`src/rtl/vga_timing_pkg.sv`:
```
// Shared 640x480@60 timing constants, derived sync-window bounds and output bundle type.
// Latency: n/a (declarations only).
// Backpressure: n/a.
package vga_timing_pkg;

   localparam int unsigned DEF_H_VISIBLE = 640;
   localparam int unsigned DEF_H_FRONT   = 16;
   localparam int unsigned DEF_H_SYNC    = 96;
   localparam int unsigned DEF_H_TOTAL   = 800;
   localparam int unsigned DEF_V_VISIBLE = 480;
   localparam int unsigned DEF_V_FRONT   = 10;
   localparam int unsigned DEF_V_SYNC    = 2;
   localparam int unsigned DEF_V_TOTAL   = 525;

   // Sync pulses start right after the front porch and last SYNC clocks/lines.
   localparam int unsigned DEF_HS_LO = DEF_H_VISIBLE + DEF_H_FRONT;
   localparam int unsigned DEF_HS_HI = DEF_HS_LO + DEF_H_SYNC - 1;
   localparam int unsigned DEF_VS_LO = DEF_V_VISIBLE + DEF_V_FRONT;
   localparam int unsigned DEF_VS_HI = DEF_VS_LO + DEF_V_SYNC - 1;

   // Registered per-position outputs, grouped so they reset and update as one word.
   typedef struct packed {
      logic       hsync;
      logic       vsync;
      logic       video_on;
      logic [9:0] pixel_x;
      logic [9:0] pixel_y;
      logic       frame_start;
      logic       vblank_start;
   } sync_out_t;

   // Idle/blank value: syncs inactive (high), everything else low.
   localparam sync_out_t SYNC_OUT_IDLE = '{1'b1, 1'b1, 1'b0, 10'd0, 10'd0, 1'b0, 1'b0};

endpackage

```
`src/rtl/vga_sync_gen_if.sv`:
```
// Position-in / timing-out bundle between an upstream H/V counter pair and the sync generator.
// Latency: n/a (wires only).
// Backpressure: none; positions are sampled every pixel clock.
interface vga_sync_gen_if;

   logic [15:0] H_Counter_Value;
   logic [15:0] V_Counter_Value;
   logic        hsync;
   logic        vsync;
   logic        video_on;
   logic [9:0]  pixel_x;
   logic [9:0]  pixel_y;
   logic        frame_start;
   logic        vblank_start;
   logic [7:0]  frame_count;
   logic        range_err;

   // Upstream counter side: drives the position, observes timing.
   modport master (
      output H_Counter_Value, V_Counter_Value,
      input  hsync, vsync, video_on, pixel_x, pixel_y,
      input  frame_start, vblank_start, frame_count, range_err
   );

   // Sync generator side: consumes the position, produces timing.
   modport slave (
      input  H_Counter_Value, V_Counter_Value,
      output hsync, vsync, video_on, pixel_x, pixel_y,
      output frame_start, vblank_start, frame_count, range_err
   );

endinterface

```
`src/rtl/vga_window_cmp.sv`:
```
// Inclusive window compare: in_window = LO <= value <= HI on a 16-bit unsigned input.
// Latency: combinational.
// Backpressure: none.
module vga_window_cmp #(
   parameter int unsigned LO = 0,
   parameter int unsigned HI = 0
) (
   input  logic [15:0] value,
   output logic        in_window
);

   logic lo_ok;
   logic hi_ok;

   // Bounds at the edge of the 16-bit range are always met; skip the compare there.
   generate
      if (LO == 0) begin : g_lo_open
         assign lo_ok = 1'b1;
      end else begin : g_lo_cmp
         assign lo_ok = (value >= 16'(LO));
      end

      if (HI >= 65535) begin : g_hi_open
         assign hi_ok = 1'b1;
      end else begin : g_hi_cmp
         assign hi_ok = (value <= 16'(HI));
      end
   endgenerate

   assign in_window = lo_ok & hi_ok;

endmodule

```
`src/rtl/vga_sync_gen.sv`:
```
// VGA sync/blank decoder: turns an upstream (H,V) position into syncs, pixel coords and frame pulses.
// Latency: 1 clock from sampled H/V to every output.
// Backpressure: none; a held (stalled) position keeps outputs steady and never re-fires pulses.
module vga_sync_gen
   import vga_timing_pkg::*;
#(
   parameter int unsigned H_VISIBLE = DEF_H_VISIBLE,
   parameter int unsigned H_FRONT   = DEF_H_FRONT,
   parameter int unsigned H_SYNC    = DEF_H_SYNC,
   parameter int unsigned H_TOTAL   = DEF_H_TOTAL,
   parameter int unsigned V_VISIBLE = DEF_V_VISIBLE,
   parameter int unsigned V_FRONT   = DEF_V_FRONT,
   parameter int unsigned V_SYNC    = DEF_V_SYNC,
   parameter int unsigned V_TOTAL   = DEF_V_TOTAL
) (
   input  logic           clk_25MHz,
   input  logic           rst_n,
   vga_sync_gen_if.slave  bus
);

   localparam int unsigned HS_LO = H_VISIBLE + H_FRONT;
   localparam int unsigned HS_HI = HS_LO + H_SYNC - 1;
   localparam int unsigned VS_LO = V_VISIBLE + V_FRONT;
   localparam int unsigned VS_HI = VS_LO + V_SYNC - 1;

   logic [15:0] h;
   logic [15:0] v;
   logic        h_in_sync;
   logic        v_in_sync;
   logic        h_in_vis;
   logic        v_in_vis;
   logic        h_in_range;
   logic        v_in_range;
   logic        in_range;
   logic        at_origin;
   logic        at_vblank;
   logic        origin_q;
   logic        vblank_q;
   logic [7:0]  frame_count_q;
   logic        range_err_q;
   sync_out_t   nxt;
   sync_out_t   out_q;

   assign h = bus.H_Counter_Value;
   assign v = bus.V_Counter_Value;

   vga_window_cmp #(.LO(HS_LO), .HI(HS_HI))         u_h_sync  (.value(h), .in_window(h_in_sync));
   vga_window_cmp #(.LO(VS_LO), .HI(VS_HI))         u_v_sync  (.value(v), .in_window(v_in_sync));
   vga_window_cmp #(.LO(0),     .HI(H_VISIBLE - 1)) u_h_vis   (.value(h), .in_window(h_in_vis));
   vga_window_cmp #(.LO(0),     .HI(V_VISIBLE - 1)) u_v_vis   (.value(v), .in_window(v_in_vis));
   vga_window_cmp #(.LO(0),     .HI(H_TOTAL - 1))   u_h_range (.value(h), .in_window(h_in_range));
   vga_window_cmp #(.LO(0),     .HI(V_TOTAL - 1))   u_v_range (.value(v), .in_window(v_in_range));

   // Decode the next output word; out-of-range positions fall back to the idle word.
   always_comb begin
      nxt       = SYNC_OUT_IDLE;
      in_range  = h_in_range & v_in_range;
      at_origin = in_range && (h == 16'd0) && (v == 16'd0);
      at_vblank = in_range && (h == 16'd0) && (v == 16'(V_VISIBLE));
      if (in_range) begin
         nxt.hsync    = ~h_in_sync;
         nxt.vsync    = ~v_in_sync;
         nxt.video_on = h_in_vis & v_in_vis;
         if (h_in_vis && v_in_vis) begin
            nxt.pixel_x = h[9:0];
            nxt.pixel_y = v[9:0];
         end
         // Pulses fire only on entry, so a stalled position cannot repeat them.
         nxt.frame_start  = at_origin & ~origin_q;
         nxt.vblank_start = at_vblank & ~vblank_q;
      end
   end

   // Register outputs, edge-detect history, frame counter and sticky range error.
   always_ff @(posedge clk_25MHz or negedge rst_n) begin
      if (!rst_n) begin
         out_q         <= SYNC_OUT_IDLE;
         origin_q      <= 1'b0;
         vblank_q      <= 1'b0;
         frame_count_q <= 8'd0;
         range_err_q   <= 1'b0;
      end else begin
         out_q         <= nxt;
         origin_q      <= at_origin;
         vblank_q      <= at_vblank;
         frame_count_q <= frame_count_q + {7'd0, nxt.frame_start};
         range_err_q   <= range_err_q | ~in_range;
      end
   end

   assign bus.hsync        = out_q.hsync;
   assign bus.vsync        = out_q.vsync;
   assign bus.video_on     = out_q.video_on;
   assign bus.pixel_x      = out_q.pixel_x;
   assign bus.pixel_y      = out_q.pixel_y;
   assign bus.frame_start  = out_q.frame_start;
   assign bus.vblank_start = out_q.vblank_start;
   assign bus.frame_count  = frame_count_q;
   assign bus.range_err    = range_err_q;

endmodule

```
`src/flat_wrapper.sv`:
```
// flat-port wrapper written by rule: the top's interface ports become plain ports
module vga_sync_gen_flat import vga_timing_pkg::*;
#(
   parameter int unsigned H_VISIBLE = DEF_H_VISIBLE,
   parameter int unsigned H_FRONT   = DEF_H_FRONT,
   parameter int unsigned H_SYNC    = DEF_H_SYNC,
   parameter int unsigned H_TOTAL   = DEF_H_TOTAL,
   parameter int unsigned V_VISIBLE = DEF_V_VISIBLE,
   parameter int unsigned V_FRONT   = DEF_V_FRONT,
   parameter int unsigned V_SYNC    = DEF_V_SYNC,
   parameter int unsigned V_TOTAL   = DEF_V_TOTAL
)
  (clk_25MHz, rst_n, bus_H_Counter_Value, bus_V_Counter_Value, bus_hsync, bus_vsync, bus_video_on, bus_pixel_x, bus_pixel_y, bus_frame_start, bus_vblank_start, bus_frame_count, bus_range_err);
  vga_sync_gen_if bus_i ();
  input  logic clk_25MHz;
  input  logic rst_n;
  input wire logic [$bits(bus_i.H_Counter_Value)-1:0] bus_H_Counter_Value;
  input wire logic [$bits(bus_i.V_Counter_Value)-1:0] bus_V_Counter_Value;
  output wire logic [$bits(bus_i.hsync)-1:0] bus_hsync;
  output wire logic [$bits(bus_i.vsync)-1:0] bus_vsync;
  output wire logic [$bits(bus_i.video_on)-1:0] bus_video_on;
  output wire logic [$bits(bus_i.pixel_x)-1:0] bus_pixel_x;
  output wire logic [$bits(bus_i.pixel_y)-1:0] bus_pixel_y;
  output wire logic [$bits(bus_i.frame_start)-1:0] bus_frame_start;
  output wire logic [$bits(bus_i.vblank_start)-1:0] bus_vblank_start;
  output wire logic [$bits(bus_i.frame_count)-1:0] bus_frame_count;
  output wire logic [$bits(bus_i.range_err)-1:0] bus_range_err;
  assign bus_i.H_Counter_Value = bus_H_Counter_Value;
  assign bus_i.V_Counter_Value = bus_V_Counter_Value;
  assign bus_hsync = bus_i.hsync;
  assign bus_vsync = bus_i.vsync;
  assign bus_video_on = bus_i.video_on;
  assign bus_pixel_x = bus_i.pixel_x;
  assign bus_pixel_y = bus_i.pixel_y;
  assign bus_frame_start = bus_i.frame_start;
  assign bus_vblank_start = bus_i.vblank_start;
  assign bus_frame_count = bus_i.frame_count;
  assign bus_range_err = bus_i.range_err;
  vga_sync_gen #(.H_VISIBLE(H_VISIBLE), .H_FRONT(H_FRONT), .H_SYNC(H_SYNC), .H_TOTAL(H_TOTAL), .V_VISIBLE(V_VISIBLE), .V_FRONT(V_FRONT), .V_SYNC(V_SYNC), .V_TOTAL(V_TOTAL)) u_core (.clk_25MHz(clk_25MHz), .rst_n(rst_n), .bus(bus_i));
endmodule
```
`config.mk`:
```
export PLATFORM = ihp-sg13g2
export DESIGN_NAME = vga_sync_gen_flat
export DESIGN_NICKNAME = d
export VERILOG_FILES = /design/src/rtl/vga_timing_pkg.sv /design/src/rtl/vga_sync_gen_if.sv /design/src/rtl/vga_window_cmp.sv /design/src/rtl/vga_sync_gen.sv /design/src/flat_wrapper.sv
export SDC_FILE = /design/constraint.sdc
export NUM_CORES = 1
export LEC_CHECK = 0
export BUFFER_PORTS_ARGS = -buffer_cell sg13g2_buf_2
export CAP_MARGIN = 25
export CORE_MARGIN = 25
export CORE_UTILIZATION = 52
export CTS_BUF_LIST = sg13g2_buf_16
export CTS_CLUSTER_DIAMETER = 50
export DETAILED_ROUTE_END_ITERATION = 8
export PLACE_DENSITY = 0.83
export SLEW_MARGIN = 20
export SYNTH_ARGS = -nofsm -noshare
export SYNTH_HDL_FRONTEND = slang
export SYNTH_SLANG_ARGS = --single-unit
```
`constraint.sdc`:
```
create_clock -name clk_25MHz -period 1.9 [get_ports clk_25MHz]
set_input_delay 0.38 -clock clk_25MHz [delete_from_list [all_inputs] [get_ports clk_25MHz]]
set_output_delay 0.38 -clock clk_25MHz [all_outputs]
set_load 0.03 [all_outputs]
```
==> results of run 1 <==
-- cell usage after synthesis (all sizes together) --
cell    count
nor3        7
nand3b      1
tielo       1
nand4       7
nor2        6
inv         5
or2         2
dfrbpq     35
nor4       15
nand3       4
nand2b      1
xnor2       1
nand2       4
and2       20
a21oi       1
o21ai       1
or3         1
or4         1
nor2b       2
xor2        7
buf         5
-- layout by cell type (no fill, tap or decap) --
| cell | n |
|---|---|
| buf_2 | 67 |
| dfrbpq_1 | 35 |
| and2_1 | 20 |
| nor4_1 | 11 |
| inv_1 | 10 |
| buf_1 | 10 |
| buf_16 | 9 |
| nor3_1 | 7 |
| nand4_1 | 7 |
| xor2_1 | 7 |
| nor2_1 | 5 |
| nor4_2 | 4 |
| nand3_1 | 4 |
| nand2_1 | 4 |
| nor2b_1 | 2 |
| or2_1 | 1 |
| a21oi_1 | 1 |
| or3_1 | 1 |
| or2_2 | 1 |
| o21ai_1 | 1 |
| nor2_2 | 1 |
| xnor2_1 | 1 |
| nand2b_1 | 1 |
| nand3b_1 | 1 |
| or4_2 | 1 |
| tielo | 1 |
-- cell type report --
| class | instances | share of cell area |
|---|---|---|
| multi-input cells | 81 | 0.2316 |
| repair buffers | 77 | 0.1825 |
| clock buffers | 9 | 0.1095 |
| inverters | 5 | 0.007299 |
| flip-flops and latches | 35 | 0.4599 |
| tie cells | 1 | 0.001946 |
| clock inverters | 5 | 0.007299 |
-- worst reg2reg max path, delay by kind of cell, from the launching register on --
kind | cells | stage delay (ns)
AND/OR/NAND/NOR | 3 | 0.59
flip-flops | 1 | 0.23
XOR/XNOR | 1 | 0.15
-- power groups by stage --
stage          combinational (mW)  clock (mW)  sequential [mW]
2_1_floorplan              0.0108           0             1.00
3_3_place_gp               0.0535           0             1.00
3_5_place_dp               0.0562           0             1.00
4_1_cts                    0.0570       0.958            0.992
5_1_grt                    0.0633       0.992            0.992
6_report                   0.0577       0.950            0.993
-- stage by stage --
stage                       util  power, mW  hold WS [ns]  instances
final                     0.7714      2.000        0.2370        213
after global routing      0.7714      2.047        0.2416        213
after CTS                 0.7714      2.007        0.2334        213
after detailed placement  0.6813      1.056        0.2367        199
after global placement    0.6813      1.053        0.2272        199
after floorplan                -      1.011        0.2251        127
-- path summary, 6_finish.rpt --
check / start / to / cells after the start
max: bus_H_Counter_Value[6] / u_core.bus.frame_count[1] / 6
min: u_core.vblank_q / u_core.bus.vblank_start / 1
max reg2reg: u_core.bus.frame_count[0] / u_core.bus.frame_count[7] / 4
min reg2reg: u_core.vblank_q / u_core.bus.vblank_start / 1
max in group asynchronous: rst_n / u_core.vblank_q / 3
min in group asynchronous: rst_n / u_core.bus.pixel_x[9] / 1
-- flip-flops by register name, indices dropped and copies added, names as in the netlist --
register	count
u_core.bus.frame_count	8
u_core.bus.frame_start	1
u_core.bus.hsync	1
u_core.bus.pixel_x	10
u_core.bus.pixel_y	9
u_core.bus.range_err	1
u_core.bus.vblank_start	1
u_core.bus.video_on	1
u_core.bus.vsync	1
u_core.origin_q	1
u_core.vblank_q	1
-- logic make-up after synthesis --
family | after synthesis | synth area share
flip-flops | 35 | 0.6377
AND/OR/NAND/NOR | 71 | 0.2713
buffers and inverters | 10 | 0.03846
XOR/XNOR | 8 | 0.04318
AO/OA/AOI/OAI | 2 | 0.006748
other | 1 | 0.002699
-- routing by layer --
layer | vias up | routed length [um] | global-route usage
Metal5 | - | 0 | 0
Metal4 | 0 | 222 | 0.001940
Metal3 | 45 | 2471 | 0.08228
Metal2 | 583 | 4051 | 0.1953
Metal1 | 636 | - | -
==> results.ini, run 1 <==
[outcome]
status = finished, final reports clean

[worst_setup_path]
cp_top_family = simple AND/OR/NAND/NOR gates
cp-start-kind = input port
worst-path-buf-inv = 2
worstSetupEndpointType = flop
crit_path_top_delay_cell = nand4_1
crit_type = input port to flop
crit_path_cell_trace = buf_2, nor4_1, nand4_1, buf_1, nor4_1, xor2_1
worstPathRequired_ns = 1.93
worstPathMaxFanout = 5
cp.arrival_ns = 1.52
cp_common_cell = nor4_1
cpPeakStageDelay_ns = 0.32
rrSetupSlack_ns = 0.80

[sta]
fin_setup_tns_ns = 0
final-hold-violation-count = 0
clock.fmax_ghz = 0.6716
fin_crit_sh = 0.7837
fin_crit_ns = 1.489
tightest_slew_ns = 0.3099
rsz0062_at_grt = false
slew-limit-headroom = 0.8764
setup_slack_ns = 0.4109
setup_viol = 0
drv_slew = 0
drv_fanout = 0
clock_skew_ns = 0.002760

[cts]
root_buffer = buf_16
cts_tree = done
cts.sinks = 35
cts_buffers = 9
cts.clk_slew.worst_paths_ns = 0.02
clock_latency_ns = 0.16
cts-resized-gates = 0
cts.htree.levels = 3
clock_path_buffers = 2
postCtsSetupBuffers = 0
ctsHoldBuffers = 0

[logic_synthesis]
yosysWarnings = 1
ys_types = 26
ys_ff_latch = 35
netlist_instances = 127
synth_top_cell_area_share = 0.6377
synth.area.top_cells = dfrbpq_1, and2_1, nor4_1, xor2_1, nor4_2
syn_avg_cell_area_sq_um = 21.17
yosysTopAreaCell = dfrbpq_1
synthesis.nets = 161
syn_area_sq_um = 2689
ys_seq_area_frac = 0.6377

[placed_design]
io_buffers = 66
gp_congestion = 0.5600
hpwl_um = 5216
dpl_cell_area_sq_um = 3293
dp_slack_ns = 0.3124

[cells_and_area]
multi_input_area_sq_um = 863.7
drive_gt1_frac = 0.3897
insertedDiodeCount = 0
final_area_sq_um = 3729
seq_area_sq_um = 1715
area_delta_synth_final_pct = 38.66
fill_cells = 197
fin_nets = 244

[die]
dieArea_sq_um = 14860
n_tap_cell = 0
core_sq_um = 4834
num_rows = 18
die_w_um = 121.9
io_pins = 68
initial_utilization = 0.5563
die_h_um = 121.9

[power_and_ir_drop]
p_seq_frac = 0.496
clkPwrFrac = 0.475
peakVddDrop_mv = 3.353
p_comb_frac = 0.029
power.switching_mw = 0.2889
p_int_mw = 1.711
p_per_area_nw_per_um2 = 536.4
p_leak_nw = 100.7
swShare = 0.1445

[routing]
postRouteAntennaNets = 0
drtIter0Drc = 90
via_count = 1264
drtPass1Iterations = 4
vias_per_cell = 5.934
route.detailed.drc = 0
wirelength_um = 6745
wire_per_inst_um = 31.67

[global_route]
grt_overflow = 0
grt_pass1_vias = 1293
grt_pass1_wl_um = 10020
grt_usage = 0.06627
grt_max_degree = 9
antenna_found_initial = 0

[worst_hold_path]
hp-class = flop to flop

[flow_run]
maxCapViolations = 0

(Power assumes the default switching activity.)
==> run 2, diff against run 1 <==
CORE_UTILIZATION = 48   (was 52)
PLACE_DENSITY = 0.77   (was 0.83)
clock period = 1.45 ns   (was 1.9 ns; I/O delays follow)
==> run 2 against run 1 <==
Hold slack better by 0.027 ns. Final cell count increased by 1.9%. Sequential share of layout area down 0.49 points. Clock skew about the same. Highest routed layer unchanged. Sequential cell count unchanged. Critical path depth is 1 higher. Total power up 31%. Wire length decreased by 3.7%. Design area rose by 1.1%.
==> results.ini, run 2 (synthesis results as in run 1) <==
[die]
die_w_um = 124.8  ; +2.4%
num_rows = 19  ; +1
n_tap_cell = 0  ; unchanged
die_h_um = 124.8  ; +2.4%
core_sq_um = 5343  ; +11%
initial_utilization = 0.5032  ; -0.05308
io_pins = 68  ; unchanged
dieArea_sq_um = 15590  ; +4.9%

[sta]
clock_skew_ns = 0.002405  ; -0.0003548 ns
clock.fmax_ghz = 0.7464
fin_crit_sh = 0.9240
setup_viol = 0  ; unchanged
rsz0062_at_grt = false
slew-limit-headroom = 0.8940  ; +0.01763
tightest_slew_ns = 0.2657  ; -0.04419 ns
drv_fanout = 0  ; unchanged
drv_slew = 0  ; unchanged
fin_setup_tns_ns = 0  ; unchanged
fin_crit_ns = 1.340
final-hold-violation-count = 0  ; unchanged

[global_route]
antenna_found_initial = 0  ; unchanged
grt_overflow = 0  ; unchanged
grt_pass1_vias = 1341  ; +3.7%
grt_pass1_wl_um = 9676  ; -3.4%
grt_usage = 0.05823  ; -0.008038
grt_max_degree = 9  ; unchanged

[routing]
drtIter0Drc = 99  ; +10%
vias_per_cell = 5.724  ; -3.6%
postRouteAntennaNets = 0  ; unchanged
wirelength_um = 6498  ; -3.7%
via_count = 1242  ; -1.7%
drt-metal2-wl_um = 3817  ; -5.8%
route.metal4.wl_um = 115  ; -48%
route.detailed.drc = 0  ; unchanged
drtPass1Iterations = 4  ; unchanged
dr_wl_metal3_um = 2566  ; +3.8%
wire_per_inst_um = 29.94  ; -5.4%

[worst_hold_path]
min_from = u_core.vblank_q
hp-class = flop to flop
min_path_cells = 1  ; unchanged
min_to = u_core.bus.vblank_start

[cts]
cts.htree.levels = 3  ; unchanged
postCtsSetupBuffers = 0  ; unchanged
cts.clk_slew.worst_paths_ns = 0.02  ; about the same
clock_latency_ns = 0.16  ; about the same
clock_path_buffers = 2  ; unchanged
cts_buffers = 9  ; unchanged
root_buffer = buf_16
cts_tree = done
cts.sinks = 35  ; unchanged

[worst_setup_path]
worstPathMaxFanout = 5  ; unchanged
worstReg2RegStart = u_core.bus.frame_count[2]
worst-path-buf-inv = 3  ; +1
cpPeakStageDelay_ns = 0.17  ; -0.15 ns
reg2reg_to = u_core.bus.frame_count[6]
cp.arrival_ns = 1.33  ; -0.19 ns
crit_path_top_delay_cell = nor4_1
worstSetupEndpointType = flop
crit_path_cell_trace = buf_2, nor4_1, nand4_1, buf_1, buf_1, or2_2, nor4_1
r2r_cells = 4  ; unchanged
rrSetupSlack_ns = 0.34  ; -0.46 ns
cp-start-kind = input port
worstPathRequired_ns = 1.44  ; -0.49 ns
cp_top_family = simple AND/OR/NAND/NOR gates
crit_type = input port to flop

[cells_and_area]
fill_cells = 237  ; +20%
utilization = 0.7053  ; -0.06613
most-common-layout-cells = buf_2, dfrbpq_1, and2_1, buf_1
final_area_sq_um = 3769  ; +1.1%
stdcell_count = 217  ; +1.9%
largest_register_ffs = 10  ; unchanged
area_delta_synth_final_pct = 40.15
insertedDiodeCount = 0  ; unchanged
mostFrequentLayoutCell = buf_2
fin_nets = 248  ; +1.6%
drive_gt1_frac = 0.3871  ; -0.002575

[power_and_ir_drop]
peakVddDrop_mv = 3.979  ; +19%
p_leak_nw = 129.7  ; +29%
p_per_area_nw_per_um2 = 692.7  ; +29%

[placed_design]
dpl_cell_area_sq_um = 3322  ; +0.88%
gp_congestion = 0.5649  ; +0.87%
hpwl_um = 5277  ; +1.2%
dp.cells = 203  ; +2.0%
io_buffers = 66  ; unchanged

[outcome]
status = finished, final reports clean

[flow_run]
maxCapViolations = 0  ; unchanged

## run 2: per-stage QoR
step	hold slack (ns)	setup WS, ns	power [mW]
global route	0.2688	0.009998	2.669
global placement	0.2286	0.04130	1.381
floorplan	0.2251	0.2841	1.325
finish	0.2639	0.1102	2.611
CTS	0.2578	0.1199	2.621
detailed placement	0.2314	-0.01413	1.384
## run 2: layout make-up
class | count | area, sq um | share of cell area
repair buffers | 81 | 709.4 | 0.1883
clock inverters | 5 | 27.22 | 0.007222
inverters | 5 | 27.22 | 0.007222
multi-input cells | 81 | 874.5 | 0.2321
tie cells | 1 | 7.258 | 0.001926
flip-flops and latches | 35 | 1715 | 0.4550
clock buffers | 9 | 408.2 | 0.1083
## run 2: worst max path at each step
stage	from	slack, ns	endpoint	cells after the start
after floorplan	bus_V_Counter_Value[10]	0.28	u_core.bus.frame_count[6]	6
final	bus_H_Counter_Value[8]	0.11	u_core.bus.vblank_start	7
after CTS	bus_H_Counter_Value[8]	0.12	u_core.bus.frame_count[1]	7
after detailed placement	bus_H_Counter_Value[8]	-0.01	u_core.bus.frame_count[1]	7
after global routing	bus_H_Counter_Value[8]	0.01	u_core.bus.frame_count[2]	7
after global placement	bus_H_Counter_Value[6]	0.04	u_core.bus.frame_count[2]	7
## run 2: what timing repair did
item,in CTS,in global routing
gates resized for setup,0,1
hold buffers,0,0
endpoints found under the setup margin,0,1
## run 2: power by group
group          internal (mW)  switching [mW]
logic                 0.0318          0.0437
registers               1.30      0.00000502
clock network          0.910           0.325
## run 2: worst register-to-register path: stages, from the launching register on
cell	delay, ns
dfrbpq_1	0.20
nor2b_1	0.12
nand4_1	0.26
nor4_1	0.25
xor2_1	0.15
## run 2: routing by layer
metal,part of all wire,vias to the layer above,global-route usage
Metal2,0.59,575,0.1613
Metal5,0,-,0
Metal3,0.39,21,0.08129
Metal4,0.018,0,0
Metal1,-,646,-
==> run 3, diff against run 2 <==
CORE_MARGIN = 35   (was 25)
CORE_UTILIZATION = 45   (was 48)
PLACE_DENSITY = 0.72   (was 0.77)
TNS_END_PERCENT = 50   (was not set)
==> run 3 against run 2 <==
Total power barely moved. Highest routed layer unchanged. Largest power group unchanged. Critical endpoint is now u_core.bus.pixel_x[3]. Sequential share of layout area rose by 0.42 points. Design area fell by 0.91%. Sequential power barely moved. Count of clock-buffer cells in the layout did not move. Global-route usage fell by 1.6 points. Register-to-register slack improved by 0.02 ns. Hold slack got worse by 0.016 ns. Clock skew fell by 0.00052 ns.
==> results.ini, run 3 (synthesis results as in run 1) <==
[cells_and_area]
utilization = 0.6770  ; -0.02829
fill_cells = 257  ; +8.4%
mostFrequentLayoutCell = buf_2
stdcell_count = 214  ; -1.4%
insertedDiodeCount = 0  ; unchanged
largest_register_ffs = 10  ; unchanged
drive_gt1_frac = 0.3832  ; -0.003919
final_area_sq_um = 3734  ; -0.91%
fin_nets = 245  ; -1.2%
most-common-layout-cells = buf_2, dfrbpq_1, and2_1, buf_1, nor4_1
area_delta_synth_final_pct = 38.87

[power_and_ir_drop]
peakVddDrop_mv = 4.192  ; +5.4%
p_leak_nw = 140.3  ; +8.2%
p_per_area_nw_per_um2 = 699.6  ; +0.99%

[worst_hold_path]
min_from = u_core.vblank_q
min_to = u_core.bus.vblank_start
hp-class = flop to flop
min_path_cells = 1  ; unchanged

[die]
io_pins = 68  ; unchanged
initial_utilization = 0.4875  ; -0.01573
n_tap_cell = 0  ; unchanged
die_w_um = 147.3  ; +18%
num_rows = 19  ; unchanged
die_h_um = 147.3  ; +18%
core_sq_um = 5516  ; +3.2%
dieArea_sq_um = 21700  ; +39%

[sta]
fin_crit_ns = 1.258  ; -0.08138 ns
drv_fanout = 0  ; unchanged
rsz0062_at_grt = false
setup_viol = 0  ; unchanged
drv_slew = 0  ; unchanged
final-hold-violation-count = 0  ; unchanged
tightest_slew_ns = 0.2782  ; +0.01253 ns
setup_slack_ns = 0.1916  ; +0.08138 ns
fin_crit_sh = 0.8679  ; -0.05612
slew-limit-headroom = 0.8890  ; -0.004997
clock_skew_ns = 0.001880  ; -0.0005249 ns
clock.fmax_ghz = 0.7947  ; +6.5%
fin_setup_tns_ns = 0  ; unchanged

[placed_design]
dp.cells = 200  ; -1.5%
dpl_cell_area_sq_um = 3299  ; -0.71%
dp_slack_ns = 0.03310  ; +0.04723 ns
io_buffers = 66  ; unchanged
hpwl_um = 5822  ; +10%
gp_congestion = 0.5875  ; +4.0%

[global_route]
grt_overflow = 0  ; unchanged
grt_pass1_vias = 1277  ; -4.8%
grt_max_degree = 9  ; unchanged
grt_pass1_wl_um = 9770  ; +0.97%
antenna_found_initial = 0  ; unchanged
grt_usage = 0.04262  ; -0.01561

[routing]
postRouteAntennaNets = 0  ; unchanged
route.detailed.drc = 0  ; unchanged
via_count = 1194  ; -3.9%
drtPass1Iterations = 4  ; unchanged
wire_per_inst_um = 32.28  ; +7.8%
wirelength_um = 6907  ; +6.3%
drtIter0Drc = 36  ; -64%
vias_per_cell = 5.579  ; -2.5%

[cts]
clock_latency_ns = 0.16  ; about the same
cts_buffers = 9  ; unchanged
cts.clk_slew.worst_paths_ns = 0.02  ; about the same
postCtsSetupBuffers = 0  ; unchanged
root_buffer = buf_16
cts.htree.levels = 3  ; unchanged
ctsHoldBuffers = 0  ; unchanged
cts-resized-gates = 0  ; unchanged
clock_path_buffers = 2  ; unchanged
cts.sinks = 35  ; unchanged
cts_tree = done

[worst_setup_path]
worst-path-buf-inv = 3  ; unchanged
cp.arrival_ns = 1.30  ; -0.03 ns
r2r_cells = 4  ; unchanged
reg2reg_to = u_core.bus.frame_count[7]
worstReg2RegStart = u_core.bus.frame_count[0]
cpPeakStageDelay_ns = 0.19  ; +0.02 ns
crit_type = input port to flop
cp_top_family = simple AND/OR/NAND/NOR gates
cp_common_cell = buf_1
rrSetupSlack_ns = 0.36  ; +0.02 ns
worstPathRequired_ns = 1.49  ; +0.05 ns
cp-start-kind = input port
worst-path-stages = 7  ; unchanged
crit_path_cell_trace = buf_2, nor4_2, nand4_1, buf_1, nor2_2, buf_1, and2_1
crit_path_top_delay_cell = buf_1
worstPathMaxFanout = 8  ; +3
worstSetupEndpointType = flop

[outcome]
status = finished, final reports clean

[flow_run]
maxCapViolations = 0  ; unchanged

[run 3: cell count changes in the layout (fill, tap and decap cells not counted), sizes merged]
cell  delta
buf      -3
[run 3: worst register-to-register path, stage delays in order, from the launching register on]
cell	delay, ns
dfrbpq_1	0.22
and2_1	0.11
nand4_1	0.25
nor4_1	0.23
xor2_1	0.14
[run 3: report_power, final]
| part | total, mW | internal, mW | switching, mW |
|---|---|---|---|
| combinational | 0.0745 | 0.0310 | 0.0434 |
| sequential | 1.30 | 1.30 | 0.00000451 |
| clock | 1.24 | 0.910 | 0.327 |
[run 3: per-stage QoR]
stage                     hold WS (ns)  power, mW
after global placement          0.2346      1.380
after CTS                       0.2453      2.625
after detailed placement        0.2416      1.383
after floorplan                 0.2251      1.325
final                           0.2474      2.612
after global routing            0.2499      2.662
[run 3: per-layer routing]
layer / track usage / routed length (um) / vias to the layer above
Metal5: 0 / 0 / -
Metal4: 0 / 7 / 0
Metal3: 0.07640 / 3466 / 6
Metal2: 0.09583 / 3433 / 552
Metal1: - / - / 636
[run 3: area by class of cell]
class	count	area, sq um	share of cell area
sequential	35	1715	0.4592
multi-input combinational	81	863.7	0.2313
tie	1	7.258	0.001944
clock inverter	5	27.22	0.007289
inverter	5	27.22	0.007289
timing repair buffer	78	685.8	0.1837
clock buffer	9	408.2	0.1093
[run 3: worst max-delay path by stage]
stage	from	endpoint	slack (ns)
after floorplan	bus_V_Counter_Value[10]	u_core.bus.frame_count[6]	0.28
after global placement	bus_V_Counter_Value[7]	u_core.bus.frame_count[7]	0.10
after detailed placement	bus_V_Counter_Value[10]	u_core.bus.pixel_x[4]	0.03
after CTS	bus_V_Counter_Value[10]	u_core.bus.pixel_x[4]	0.20
after global routing	bus_V_Counter_Value[10]	u_core.bus.pixel_x[4]	0.09
final	bus_V_Counter_Value[10]	u_core.bus.pixel_x[3]	0.19
